[src/rtl/series_trig_engine.sv]
// -----------------------------------------------------------------------------
// series_trig_engine
//   Fixed-point series evaluator: result = v * f(x), f = cos(x) or sin(x),
//   from a truncated Taylor series of TERMS terms. One shared multiplier
//   and one adder, sequenced by a small FSM with a start/busy/done handshake.
//
// Parameters
//   WIDTH  data width, signed two's complement
//   FRAC   fractional bits (format Q(WIDTH-FRAC).FRAC)
//   TERMS  series terms, 1..8
//
// Ports
//   clk     rising-edge clock
//   rst_n   synchronous active-low reset
//   start   request, sampled only in IDLE
//   mode    0 = cos, 1 = sin, sampled with start
//   x       angle in radians, sampled with start
//   v       scale factor, sampled with start
//   busy    high while a computation is in progress
//   done    one-cycle pulse when result is updated
//   result  v*f(x), held until the next completion
// -----------------------------------------------------------------------------
module series_trig_engine #(
    parameter int WIDTH = 16,
    parameter int FRAC  = 11,
    parameter int TERMS = 8
) (
    input  logic                    clk,
    input  logic                    rst_n,
    input  logic                    start,
    input  logic                    mode,
    input  logic signed [WIDTH-1:0] x,
    input  logic signed [WIDTH-1:0] v,
    output logic                    busy,
    output logic                    done,
    output logic signed [WIDTH-1:0] result
);

    typedef enum logic [2:0] {
        IDLE, LOAD, ACC, REMULT, SCALE, DONE
    } state_e;

    localparam logic signed [WIDTH-1:0] ONE = WIDTH'(1 << FRAC);

    // Ratio between successive series terms, without the x^2 factor:
    // r_k = -round(2^FRAC / d_k). Only ever called with constant arguments.
    function automatic logic signed [WIDTH-1:0] ratio(input int d);
        return WIDTH'(-(((1 << FRAC) + d / 2) / d));
    endfunction

    logic signed [WIDTH-1:0] cos_rom [8];
    logic signed [WIDTH-1:0] sin_rom [8];

    for (genvar k = 0; k < 8; k++) begin : g_rom
        assign cos_rom[k] = ratio((2 * k + 1) * (2 * k + 2));
        assign sin_rom[k] = ratio((2 * k + 2) * (2 * k + 3));
    end

    state_e                  state_q, state_d;
    logic signed [WIDTH-1:0] xr_q, xr_d;
    logic signed [WIDTH-1:0] vr_q, vr_d;
    logic signed [WIDTH-1:0] x2_q, x2_d;
    logic signed [WIDTH-1:0] term_q, term_d;
    logic signed [WIDTH-1:0] expr_q, expr_d;
    logic signed [WIDTH-1:0] result_q, result_d;
    logic [3:0]              cnt_q, cnt_d;
    logic                    mode_q, mode_d;

    logic signed [WIDTH-1:0]   mul_a, mul_b, mul_y, rom_val;
    logic signed [2*WIDTH-1:0] prod;

    // Shared multiplier: operands chosen by state. The product is shifted
    // arithmetically (floor) and wrapped to WIDTH bits.
    always_comb begin
        rom_val = mode_q ? sin_rom[cnt_q[2:0]] : cos_rom[cnt_q[2:0]];
        // NOTE: every always_comb output gets a default first, so no path
        // leaves it unassigned and no latch is inferred.
        mul_a = '0;
        mul_b = '0;
        case (state_q)
            LOAD:    begin mul_a = xr_q;   mul_b = xr_q;    end
            ACC:     begin mul_a = term_q; mul_b = rom_val; end
            REMULT:  begin mul_a = term_q; mul_b = x2_q;    end
            SCALE:   begin mul_a = vr_q;   mul_b = expr_q;  end
            default: ;
        endcase
        prod  = mul_a * mul_b;
        mul_y = WIDTH'(prod >>> FRAC);
    end

    always_comb begin
        state_d  = state_q;
        xr_d     = xr_q;
        vr_d     = vr_q;
        x2_d     = x2_q;
        term_d   = term_q;
        expr_d   = expr_q;
        result_d = result_q;
        cnt_d    = cnt_q;
        mode_d   = mode_q;
        case (state_q)
            IDLE: begin
                if (start) begin
                    xr_d    = x;
                    vr_d    = v;
                    mode_d  = mode;
                    state_d = LOAD;
                end
            end
            LOAD: begin
                x2_d    = mul_y;
                expr_d  = '0;
                cnt_d   = '0;
                term_d  = mode_q ? xr_q : ONE;
                state_d = ACC;
            end
            ACC: begin
                expr_d  = expr_q + term_q;
                term_d  = mul_y;
                cnt_d   = cnt_q + 4'd1;
                // The last term's ratio product is computed but never used.
                state_d = (cnt_d == 4'(TERMS)) ? SCALE : REMULT;
            end
            REMULT: begin
                term_d  = mul_y;
                state_d = ACC;
            end
            SCALE: begin
                result_d = mul_y;
                state_d  = DONE;
            end
            DONE:    state_d = IDLE;
            default: state_d = IDLE;
        endcase
    end

    always_ff @(posedge clk) begin
        if (!rst_n) begin
            state_q  <= IDLE;
            xr_q     <= '0;
            vr_q     <= '0;
            x2_q     <= '0;
            term_q   <= '0;
            expr_q   <= '0;
            result_q <= '0;
            cnt_q    <= '0;
            mode_q   <= 1'b0;
        end else begin
            // NOTE: non-blocking assignments so every flop samples the
            // values from before this edge, independent of statement order.
            state_q  <= state_d;
            xr_q     <= xr_d;
            vr_q     <= vr_d;
            x2_q     <= x2_d;
            term_q   <= term_d;
            expr_q   <= expr_d;
            result_q <= result_d;
            cnt_q    <= cnt_d;
            mode_q   <= mode_d;
        end
    end

    assign busy   = (state_q == LOAD) || (state_q == ACC) ||
                    (state_q == REMULT) || (state_q == SCALE);
    assign done   = (state_q == DONE);
    assign result = result_q;

endmodule

[config.mk]
export PLATFORM = asap7
export DESIGN_NAME = series_trig_engine
export DESIGN_NICKNAME = d
export VERILOG_FILES = /design/src/rtl/series_trig_engine.sv
export SDC_FILE = /design/constraint.sdc
export NUM_CORES = 1
export LEC_CHECK = 0
export BUFFER_PORTS_ARGS = -buffer_cell BUFx2_ASAP7_75t_R
export CORE_UTILIZATION = 58
export CORNER = WC
export CTS_BUF_LIST = BUFx4_ASAP7_75t_R
export CTS_CLUSTER_SIZE = 8
export DETAILED_ROUTE_END_ITERATION = 10
export PLACE_DENSITY = 0.87
export SYNTH_ARGS = -nofsm -noshare
export SYNTH_HDL_FRONTEND = slang
export SYNTH_SLANG_ARGS = --single-unit
[constraint.sdc]
# times in ps, capacitances in fF
create_clock -name clk -period 1670 [get_ports clk]
set_clock_uncertainty 20 [all_clocks]
set_input_delay 83.5 -clock clk [delete_from_list [all_inputs] [get_ports clk]]
set_output_delay 83.5 -clock clk [all_outputs]
set_load 5 [all_outputs]
==> results.py, run 1 <==
metrics = {
    "status": {
        "status": "completed",
    },
    "cts": {
        "htreeDepth": 3,
        "clk_latency_ps": 104,
        "clkSinkCount": 104,
        "clk_path_buf_depth": 2,
        "cts_tree": "done",
        "cts_buffers": 9,
        "clk_pin_slew_ps": 50,
        "root_buffer": "BUFx4",
    },
    "detailed_routing": {
        "drt-total-wl_um": 4740,
        "m2Wirelength_um": 1420,
        "route.detailed.drc": 0,
        "vias": 15806,
        "vias_per_cell": 7.61,
        "dr_wl_m3_um": 2580,
        "drt_iter0_drc": 448,
        "dr.pass1.iters": 4,
        "wl_per_cell_um": 2.28,
        "wl_m4_um": 636,
        "ant_nets": 0,
    },
    "global_routing": {
        "grt_max_degree": 58,
        "grt_overflow": 0,
        "grtUsageTotal_pct": 12.5,
        "grt_pass1_wl_um": 7460,
        "first_global_vias": 14784,
    },
    "placed_design": {
        "dp_cells": 2011,
        "port_buffers": 53,
        "dpl.hpwl_um": 3830,
        "place.gp.congestion": 0.644,
    },
    "logic_synthesis": {
        "synth_common_cells": "INVx1, NOR2x1, FAx1, BUFx2, XNOR2x2",
        "ys_seq_elements": 104,
        "yosys.area_share.simple_pct": 22.1,
        "synthArstFlopShare_pct": 0,
        "synth_flop_cell": "DFFHQNx1",
        "synth_cell_types": 45,
        "synth_top_area_share_pct": 17.3,
        "synth_comb_area_leader": "simple AND/OR/NAND/NOR gates",
        "synth.most_common_cell": "INVx1",
        "syn_area_um2": 221,
        "synth_xor_area_share_pct": 11.5,
        "yosysSeqAreaShare_pct": 13.7,
        "netlist_instances": 1958,
        "synth_fa_ha_area_share_pct": 21.1,
        "synth_top_area_cell": "FAx1",
        "synth.avg_cell_area_um2": 0.113,
        "synth_compound_area_share_pct": 17.6,
        "synthTopCellsByArea": "FAx1, DFFHQNx1, NOR2x1",
        "synth_fp_nets": 2182,
        "synth_warnings": 1,
    },
    "timing": {
        "fmaxAchievable_mhz": 616,
        "post-route-period-util_pct": 97.2,
        "slew_viol_final": 0,
        "slew_headroom_pct": 15.1,
        "period_needed_ps": 1624,
        "whs_ps": 5.78,
        "tightest_slew_ps": 272,
        "setup_viol": 0,
        "hold_viol": 0,
    },
    "setup_path": {
        "crit_type": "flop to flop",
        "crit_required_ps": 1752,
        "cp-end-kind": "flop",
        "crit_fanout": 34,
        "worstSetupStartpointType": "flop",
        "arrival_ps": 1706,
    },
    "layout": {
        "fin_cells": 2078,
        "n_antenna_cell": 0,
        "final_nets": 2153,
        "drive_gt1_share_pct": 38.5,
        "area_delta_synth_final_pct": 2.07,
    },
    "power_and_ir_drop": {
        "leakagePower_uw": 2.98,
        "power_density_nw_per_um2": 1280,
        "vdd_drop_max_uv": 638,
        "p_total_uw": 289,
    },
    "worst_hold_path": {
        "min-delay-path-class": "input port to flop",
    },
    "floorplanning": {
        "pin_count": 54,
        "rows": 72,
        "fp.dieW_um": 21.5,
        "initial_core_util_pct": 58.4,
        "dieArea_um2": 464,
        "core-area_um2": 379,
        "die_h_um": 21.5,
    },
    "run": {
        "cap_violations": 0,
    },
}
## stage by stage
stage	utilization (%)	setup TNS [ps]	setup WS [ps]	cell area, um^2
after floorplan	-	0	9.29	221
after global placement	57.7	0	24.1	219
after detailed placement	57.7	0	2.43	219
after CTS	58.7	0	1.63	222
after global routing	59.6	-2.25	-2.25	226
final	59.6	0	46.3	226
## power breakdown
group | switching, uW | internal, uW | total [uW] | leakage (uW)
registers | 8.77 | 68.2 | 77.3 | 0.281
clock network | 23.5 | 10.6 | 34.1 | 0.0302
logic | 98.6 | 76.4 | 178 | 2.67
total | 131 | 155 | 289 | 2.98
## final timing paths
check / startpoint / end / slack (ps) / cells past startpoint
worst min-delay path: x[15] / xr_q[15]$_SDFFE_PN0P_ / 6 / 2
worst max register to register: state_q[1]$_SDFFE_PN0P_ / term_q[15]$_SDFFE_PN0P_ / 46 / 26
worst max-delay path: state_q[1]$_SDFFE_PN0P_ / term_q[15]$_SDFFE_PN0P_ / 46 / 26
worst min register to register: expr_q[3]$_SDFFE_PN0P_ / expr_q[3]$_SDFFE_PN0P_ / 87 / 2
## kinds of logic after synthesis
family | Yosys count
buffers and inverters | 569
adder cells (fa/ha/maj) | 251
flip-flops | 104
XOR/XNOR | 158
AO/OA/AOI/OAI | 327
AND/OR/NAND/NOR | 549
## layout make-up
class / instances / area, um^2
inverter: 374 / 16.4
tap: 144 / 4.20
fill: 1670 / 153
sequential: 104 / 30.4
clock buffer: 9 / 0.919
multi-input combinational: 1285 / 160
timing repair buffer: 155 / 12.0
clock inverter: 7 / 1.69
## critical path, stage by stage (launching register included)
cell and delay [ps]:
DFFHQNx2 129, BUFx12f 51, NOR2x1 24, AO21x1 35, AO32x1 53, OR3x1 49
INVx1 48, BUFx2 54, OR2x2 36, FAx1 118, FAx1 85, INVx1 34
FAx1 66, INVx1 29, FAx1 65, INVx1 30, FAx1 60, INVx1 31
FAx1 148, XOR2x2 84, AND2x2 39, AND4x1 44, AOI211x1 47, AO222x2 73
OA211x2 72, XNOR2x1 38, OA211x2 49
## state kept, by name, indices dropped and copies added (netlist names)
signal	count
result	16
xr_q	16
vr_q	16
mode_q	1
term_q	16
state_q	3
cnt_q	4
x2_q	16
expr_q	16
## layout by cell type, fill, tap and decap left out, drive strengths merged, types with 38 or more instances in the layout
| cell type | synthesis | final |
|---|---|---|
| AND2 | 79 | 79 |
| AND3 | 38 | 38 |
| AO21 | 60 | 60 |
| BUF | 195 | 164 |
| DFFHQN | 104 | 104 |
| FA | 188 | 188 |
| INV | 374 | 377 |
| MAJ | 63 | 63 |
| NAND2 | 103 | 103 |
| NOR2 | 204 | 204 |
| OA21 | 57 | 57 |
| OA211 | 95 | 95 |
| OR2 | 59 | 59 |
| OR3 | 46 | 46 |
| XNOR2 | 107 | 107 |
| XOR2 | 51 | 51 |
## per-layer routing
metal	up-vias	global-route usage, %	share of wire [%]
M6	0	0	0.021
M7	-	0	0
M3	1279	28.1	54
M2	8820	27.5	30
M1	5597	-	-
M4	108	2.39	13
M5	2	2.01	2.2
## repair_timing
action | in CTS | in global routing
hold buffers | 12 | 16
pin swaps | 1 | 11
setup endpoints to repair | 3 | 26
resized for setup | 0 | 24
gates cloned | 0 | 0
setup buffers | 1 | 22
hold endpoints to repair | 12 | 16
Note: power is estimated with default switching activity, not from simulation.
==> run 2: changes to the inputs <==
Settings changed: CORE_UTILIZATION 58 to 55, MAX_ROUTING_LAYER set to M5, PLACE_DENSITY 0.87 to 0.84.
==> run 2 against run 1 <==
  * Final area is 0.20% lower
  * Via count decreased by 0.99%
  * Hold slack worse by 1.4 ps
  * Critical path depth up 2
  * Non-clock buffer count decreased by 1
  * Register-to-register slack worse by 9 ps
  * Power fell by 0.32%
  * Clock-buffer cell count grew 1
  * Utilization fell by 3.3 points
  * Setup slack worse by 8.8 ps
  * Flip-flop and latch count unchanged
  * Combinational power is essentially flat
==> results.py, run 2 (synthesized netlist as in run 1, its figures left out) <==
metrics = {
    "layout": {
        "layout_commonest_cell": "INVx1",
        "drive_gt1_share_pct": 38.3,
        "num-fill-cells": 1808,
        "most-common-layout-cells": "INVx1, NOR2x1, FAx1",
        "area_delta_synth_final_pct": 1.86,
        "finalInstanceArea_um2": 226,
        "final_nets": 2152,
        "n_antenna_cell": 0,
    },
    "cts": {
        "clk_pin_slew_ps": 49,
        "htreeDepth": 3,
        "cts_buffers": 9,
        "clkSinkCount": 104,
        "cts_tree": "done",
        "clk_latency_ps": 104,
        "root_buffer": "BUFx4",
        "clk_path_buf_depth": 2,
    },
    "detailed_routing": {
        "vias_per_cell": 7.52,
        "dr_wl_m3_um": 2660,
        "top_layer_used": "M5",
        "wl_m4_um": 588,
        "dr.pass1.iters": 7,
        "route.detailed.drc": 0,
        "m2Wirelength_um": 1480,
        "ant_nets": 0,
        "wl_per_cell_um": 2.33,
        "vias": 15650,
        "drt-total-wl_um": 4860,
        "drt_iter0_drc": 474,
    },
    "setup_path": {
        "worstSetupStartpointType": "flop",
        "slowest_stage": "DFFHQNx2",
        "r2r_end": "term_q[14]$_SDFFE_PN0P_",
        "crit_fanout": 12,
        "crit_buf_inv": 7,
        "r2r_setup_slack_ps": 37,
        "crit_type": "flop to flop",
        "cp_top_family": "adder cells",
        "cpPeakStageDelay_ps": 127,
        "r2r_cells": 28,
        "r2r_start": "state_q[1]$_SDFFE_PN0P_",
        "crit_required_ps": 1733,
        "arrival_ps": 1695,
        "cp-end-kind": "flop",
    },
    "placed_design": {
        "place_area_um2": 219,
        "place_ws_ps": 15.7,
        "port_buffers": 53,
        "place.gp.congestion": 0.721,
        "dpl.hpwl_um": 3960,
    },
    "timing": {
        "fmaxAchievable_mhz": 613,
        "post-route-period-util_pct": 97.8,
        "setup_viol": 0,
        "period_needed_ps": 1633,
        "slew_headroom_pct": 6.26,
        "tightest_slew_ps": 300,
        "hold_viol": 0,
        "slew_viol_final": 0,
        "worst_slack_ps": 37.5,
    },
    "power_and_ir_drop": {
        "leakagePower_uw": 2.98,
        "vdd_drop_max_uv": 751,
        "power_density_nw_per_um2": 1280,
    },
    "worst_hold_path": {
        "min_path_cells": 2,
        "worstHoldStart": "x[6]",
        "min_to": "xr_q[6]$_SDFFE_PN0P_",
        "min-delay-path-class": "input port to flop",
    },
    "floorplanning": {
        "rows": 74,
        "dieArea_um2": 487,
        "fp.dieW_um": 22.1,
        "initial_core_util_pct": 55.3,
        "core-area_um2": 400,
        "pin_count": 54,
        "die_h_um": 22.1,
    },
    "global_routing": {
        "grt_overflow": 0,
        "first_global_vias": 14745,
        "grt_max_degree": 67,
        "grt_pass1_wl_um": 7540,
        "grtUsageTotal_pct": 15.7,
    },
    "status": {
        "status": "completed",
    },
    "run": {
        "cap_violations": 0,
    },
}
==> run 2: worst max path at each step <==
| stage | from | endpoint | cells past startpoint |
|---|---|---|---|
| 2_1_floorplan | state_q[1]$_SDFFE_PN0P_ | term_q[14]$_SDFFE_PN0P_ | 32 |
| 3_3_place_gp | state_q[1]$_SDFFE_PN0P_ | term_q[14]$_SDFFE_PN0P_ | 26 |
| 3_5_place_dp | state_q[1]$_SDFFE_PN0P_ | term_q[14]$_SDFFE_PN0P_ | 26 |
| 4_1_cts | state_q[1]$_SDFFE_PN0P_ | term_q[14]$_SDFFE_PN0P_ | 26 |
| 5_1_grt | state_q[0]$_SDFFE_PN0P_ | term_q[15]$_SDFFE_PN0P_ | 25 |
| 6_report | state_q[1]$_SDFFE_PN0P_ | term_q[14]$_SDFFE_PN0P_ | 28 |
==> run 2: metal layers <==
layer  global-route usage [%]  up-vias
M4                       1.83      112
M3                       27.5     1177
M7                          -        -
M1                          -     5590
M6                          -        0
M5                       2.29        0
M2                       26.4     8771
==> run 2: per-stage QoR <==
step	util (%)	hold slack (ps)	cells	total power (uW)	TNS, ps
floorplan	-	82.2	1958	233	0
global placement	54.7	84.5	2019	248	0
detailed placement	54.7	88.8	2019	249	0
CTS	55.4	0.268	2038	281	0
global route	56.4	0.0831	2081	297	-1.30
finish	56.4	4.39	2081	288	0
==> run 2: repair_timing <==
action,in CTS,in global routing
endpoints found under the setup margin,0,19
hold endpoints to repair,3,15
hold buffers,3,15
setup buffers,0,28
resized for setup,0,18
==> run 2: layout make-up <==
cell class / count / area (um^2) / share of cell area, %
clock buffer: 10 / 1.02 / 0.452
clock inverter: 6 / 1.37 / 0.608
inverter: 374 / 16.4 / 7.28
multi-input combinational: 1285 / 160 / 71.0
sequential: 104 / 30.4 / 13.5
tap: 148 / 4.32 / 1.91
timing repair buffer: 154 / 11.9 / 5.29
==> run 2: where the power goes <==
| group | internal (uW) | total [uW] | leakage [uW] | switching, uW |
|---|---|---|---|---|
| registers | 68.2 | 77.3 | 0.280 | 8.88 |
| logic | 76.0 | 178 | 2.67 | 98.9 |
| clock network | 10.9 | 33.3 | 0.0290 | 22.3 |
| total | 155 | 288 | 2.98 | 130 |
==> run 3: changes to the inputs <==
Settings changed: ABC_AREA set to 1.
Clock period 1670 ps to 1380 ps, I/O delays scaled along.
==> run 3 against run 2 <==
  * The run now ends with negative setup slack unresolved
  * Via count grew 13%
  * Die area grew 1.1%
  * Synthesized cell count rose by 5.4%
  * Sequential share of layout area decreased by 1.7 points
  * Clock-buffer cell count increased by 1
  * Global-route usage grew 1.8 points
  * Clock power up 10%
  * Flip-flop and latch count did not move
  * Power is 17% higher
  * Utilization increased by 7.8 points
  * Critical path type unchanged
==> results.py, run 3 <==
metrics = {
    "status": {
        "status": "finished with violations",
        "violations": "negative setup slack",
    },
    "detailed_routing": {
        "m2Wirelength_um": 1570,
        "vias": 17684,
        "drt_iter0_drc": 315,
        "wl_m4_um": 696,
        "ant_nets": 0,
        "dr.pass1.iters": 4,
        "drt-total-wl_um": 5400,
        "route.detailed.drc": 0,
        "dr_wl_m3_um": 2980,
        "vias_per_cell": 6.98,
        "wl_per_cell_um": 2.13,
    },
    "placed_design": {
        "port_buffers": 53,
        "place.gp.congestion": 0.739,
        "place_area_um2": 249,
        "dpl.hpwl_um": 4500,
        "dp_cells": 2462,
    },
    "power_and_ir_drop": {
        "power_density_nw_per_um2": 1300,
        "leakagePower_uw": 3.81,
        "p_total_uw": 336,
        "vdd_drop_max_uv": 597,
    },
    "layout": {
        "finalInstanceArea_um2": 258,
        "fin_cells": 2533,
        "area_delta_synth_final_pct": 15.2,
        "n_antenna_cell": 0,
        "most-common-layout-cells": "INVx1, BUFx2, NOR2x1",
        "layout_commonest_cell": "INVx1",
        "drive_gt1_share_pct": 40.0,
        "final_nets": 2604,
    },
    "floorplanning": {
        "rows": 74,
        "die_h_um": 22.2,
        "fp.dieW_um": 22.2,
        "dieArea_um2": 492,
        "pin_count": 54,
        "initial_core_util_pct": 55.7,
        "core-area_um2": 402,
    },
    "setup_path": {
        "arrival_ps": 1518,
        "cp-end-kind": "flop",
        "r2r_cells": 29,
        "r2r_setup_slack_ps": -80,
        "crit_fanout": 6,
        "worstSetupStartpointType": "flop",
        "crit_required_ps": 1438,
        "crit_path_frequent_cell": "INVx1",
        "slowest_stage": "DFFHQNx1",
        "cpPeakStageDelay_ps": 116,
        "cp_top_family": "adder cells",
        "r2r_end": "term_q[15]$_SDFFE_PN0P_",
        "crit_buf_inv": 9,
        "crit_type": "flop to flop",
        "r2r_start": "state_q[1]$_SDFFE_PN0P_",
    },
    "cts": {
        "clk_latency_ps": 102,
        "cts_buffers": 9,
        "root_buffer": "BUFx4",
        "clk_pin_slew_ps": 48,
        "clk_path_buf_depth": 2,
        "clkSinkCount": 104,
        "htreeDepth": 3,
        "cts_tree": "done",
    },
    "logic_synthesis": {
        "synth_warnings": 1,
        "netlist_instances": 2063,
        "synth_top_area_share_pct": 17.1,
        "ys_seq_elements": 104,
        "synthTopCellsByArea": "FAx1, DFFHQNx1, XOR2x2",
        "yosysSeqAreaShare_pct": 13.5,
        "synthArstFlopShare_pct": 0,
        "synth.most_common_cell": "INVx1",
        "synth_cell_types": 39,
        "synth_top_area_cell": "FAx1",
        "synth_common_cells": "INVx1, NOR2x1, FAx1, AND2x2, NAND2x1",
        "synth_fp_nets": 2287,
        "synth.avg_cell_area_um2": 0.109,
        "syn_area_um2": 224,
        "synth_flop_cell": "DFFHQNx1",
    },
    "global_routing": {
        "grt_overflow": 0,
        "first_global_vias": 17054,
        "grt_max_degree": 67,
        "grtUsageTotal_pct": 17.5,
        "grt_pass1_wl_um": 8440,
    },
    "timing": {
        "slew_headroom_pct": 36.5,
        "hold_viol": 0,
        "tightest_slew_ps": 203,
        "rsz0062_at_grt": "yes",
        "post-route-period-util_pct": 106,
        "setup_viol": 44,
        "period_needed_ps": 1460,
        "fmaxAchievable_mhz": 685,
        "slew_viol_final": 0,
        "worst_slack_ps": -80.3,
    },
    "worst_hold_path": {
        "min_to": "vr_q[0]$_SDFFE_PN0P_",
        "min_path_cells": 4,
        "worstHoldStart": "v[0]",
        "min-delay-path-class": "input port to flop",
    },
    "run": {
        "cap_violations": 0,
    },
}
## run 3: per-layer routing
layer | track usage (%) | vias up | share of wire [%]
M1 | - | 6401 | -
M2 | 27.8 | 9652 | 29
M3 | 31.2 | 1482 | 55
M4 | 2.86 | 149 | 13
M5 | 2.51 | 0 | 2.8
M6 | - | 0 | 0
M7 | - | - | 0
## run 3: timing repair
| action | in CTS | in global routing |
|---|---|---|
| hold buffers | 6 | 4 |
| endpoints found under the setup margin | 45 | 48 |
| pin swaps | 86 | 45 |
| endpoints found under the hold margin | 6 | 4 |
| gates cloned | 1 | 0 |
| setup buffers | 30 | 15 |
| gates resized for setup | 41 | 30 |
## run 3: area by class of cell
| class | count | area (um^2) |
|---|---|---|
| Clock buffer | 11 | 1.12 |
| Clock inverter | 5 | 0.394 |
| Fill cell | 1765 | 144 |
| Inverter | 489 | 21.9 |
| Multi-Input combinational cell | 1344 | 164 |
| Sequential cell | 104 | 30.3 |
| Tap cell | 148 | 4.32 |
| Timing Repair Buffer | 432 | 35.7 |
## run 3: logic make-up after synthesis
group	share of synthesized area, %
and+or+nand+nor	24.3
DFF	13.5
adders and majority gates	17.7
AOI/OAI and AO/OA	19.0
xor gates and xnor gates	11.5
buffers and inverters	14.0
## run 3: power breakdown
| group | internal [uW] | total, uW | switching, uW | leakage [uW] |
|---|---|---|---|---|
| sequential | 82.7 | 90.0 | 6.97 | 0.277 |
| combinational | 91.1 | 209 | 115 | 3.51 |
| clock | 12.6 | 36.7 | 24.1 | 0.0242 |
| total | 186 | 336 | 146 | 3.81 |
## run 3: tightest hold or removal path: stages
cell and delay [ps]:
BUFx2 23, INVx1 12, NAND2x1 12, OA211x2 48
## run 3: per-stage QoR
| step | hold WS, ps | TNS, ps | setup slack (ps) | utilization [%] |
|---|---|---|---|---|
| after global placement | 74.2 | -608 | -34.6 | 62.0 |
| after floorplan | 71.5 | -9.90 | -7.58 | - |
| after global routing | 12.4 | -4195 | -123 | 64.1 |
| after CTS | 0.0718 | -506 | -31.0 | 63.5 |
| final | 16.4 | -2167 | -80.3 | 64.1 |
| after detailed placement | 76.4 | -1573 | -72.5 | 62.0 |
## run 3: worst max path at each step
| stage | slack (ps) | cells after the start | from | end |
|---|---|---|---|---|
| 3_5_place_dp | -73 | 31 | state_q[0]$_SDFFE_PN0P_ | x2_q[15]$_SDFFE_PN0P_ |
| 5_1_grt | -123 | 29 | state_q[1]$_SDFFE_PN0P_ | term_q[15]$_SDFFE_PN0P_ |
| 3_3_place_gp | -35 | 30 | state_q[1]$_SDFFE_PN0P_ | result[15]$_SDFFE_PN0P_ |
| 4_1_cts | -31 | 31 | state_q[0]$_SDFFE_PN0P_ | x2_q[13]$_SDFFE_PN0P_ |
| 6_report | -80 | 29 | state_q[1]$_SDFFE_PN0P_ | term_q[15]$_SDFFE_PN0P_ |
| 2_1_floorplan | -8 | 30 | state_q[0]$_SDFFE_PN0P_ | x2_q[11]$_SDFFE_PN0P_ |
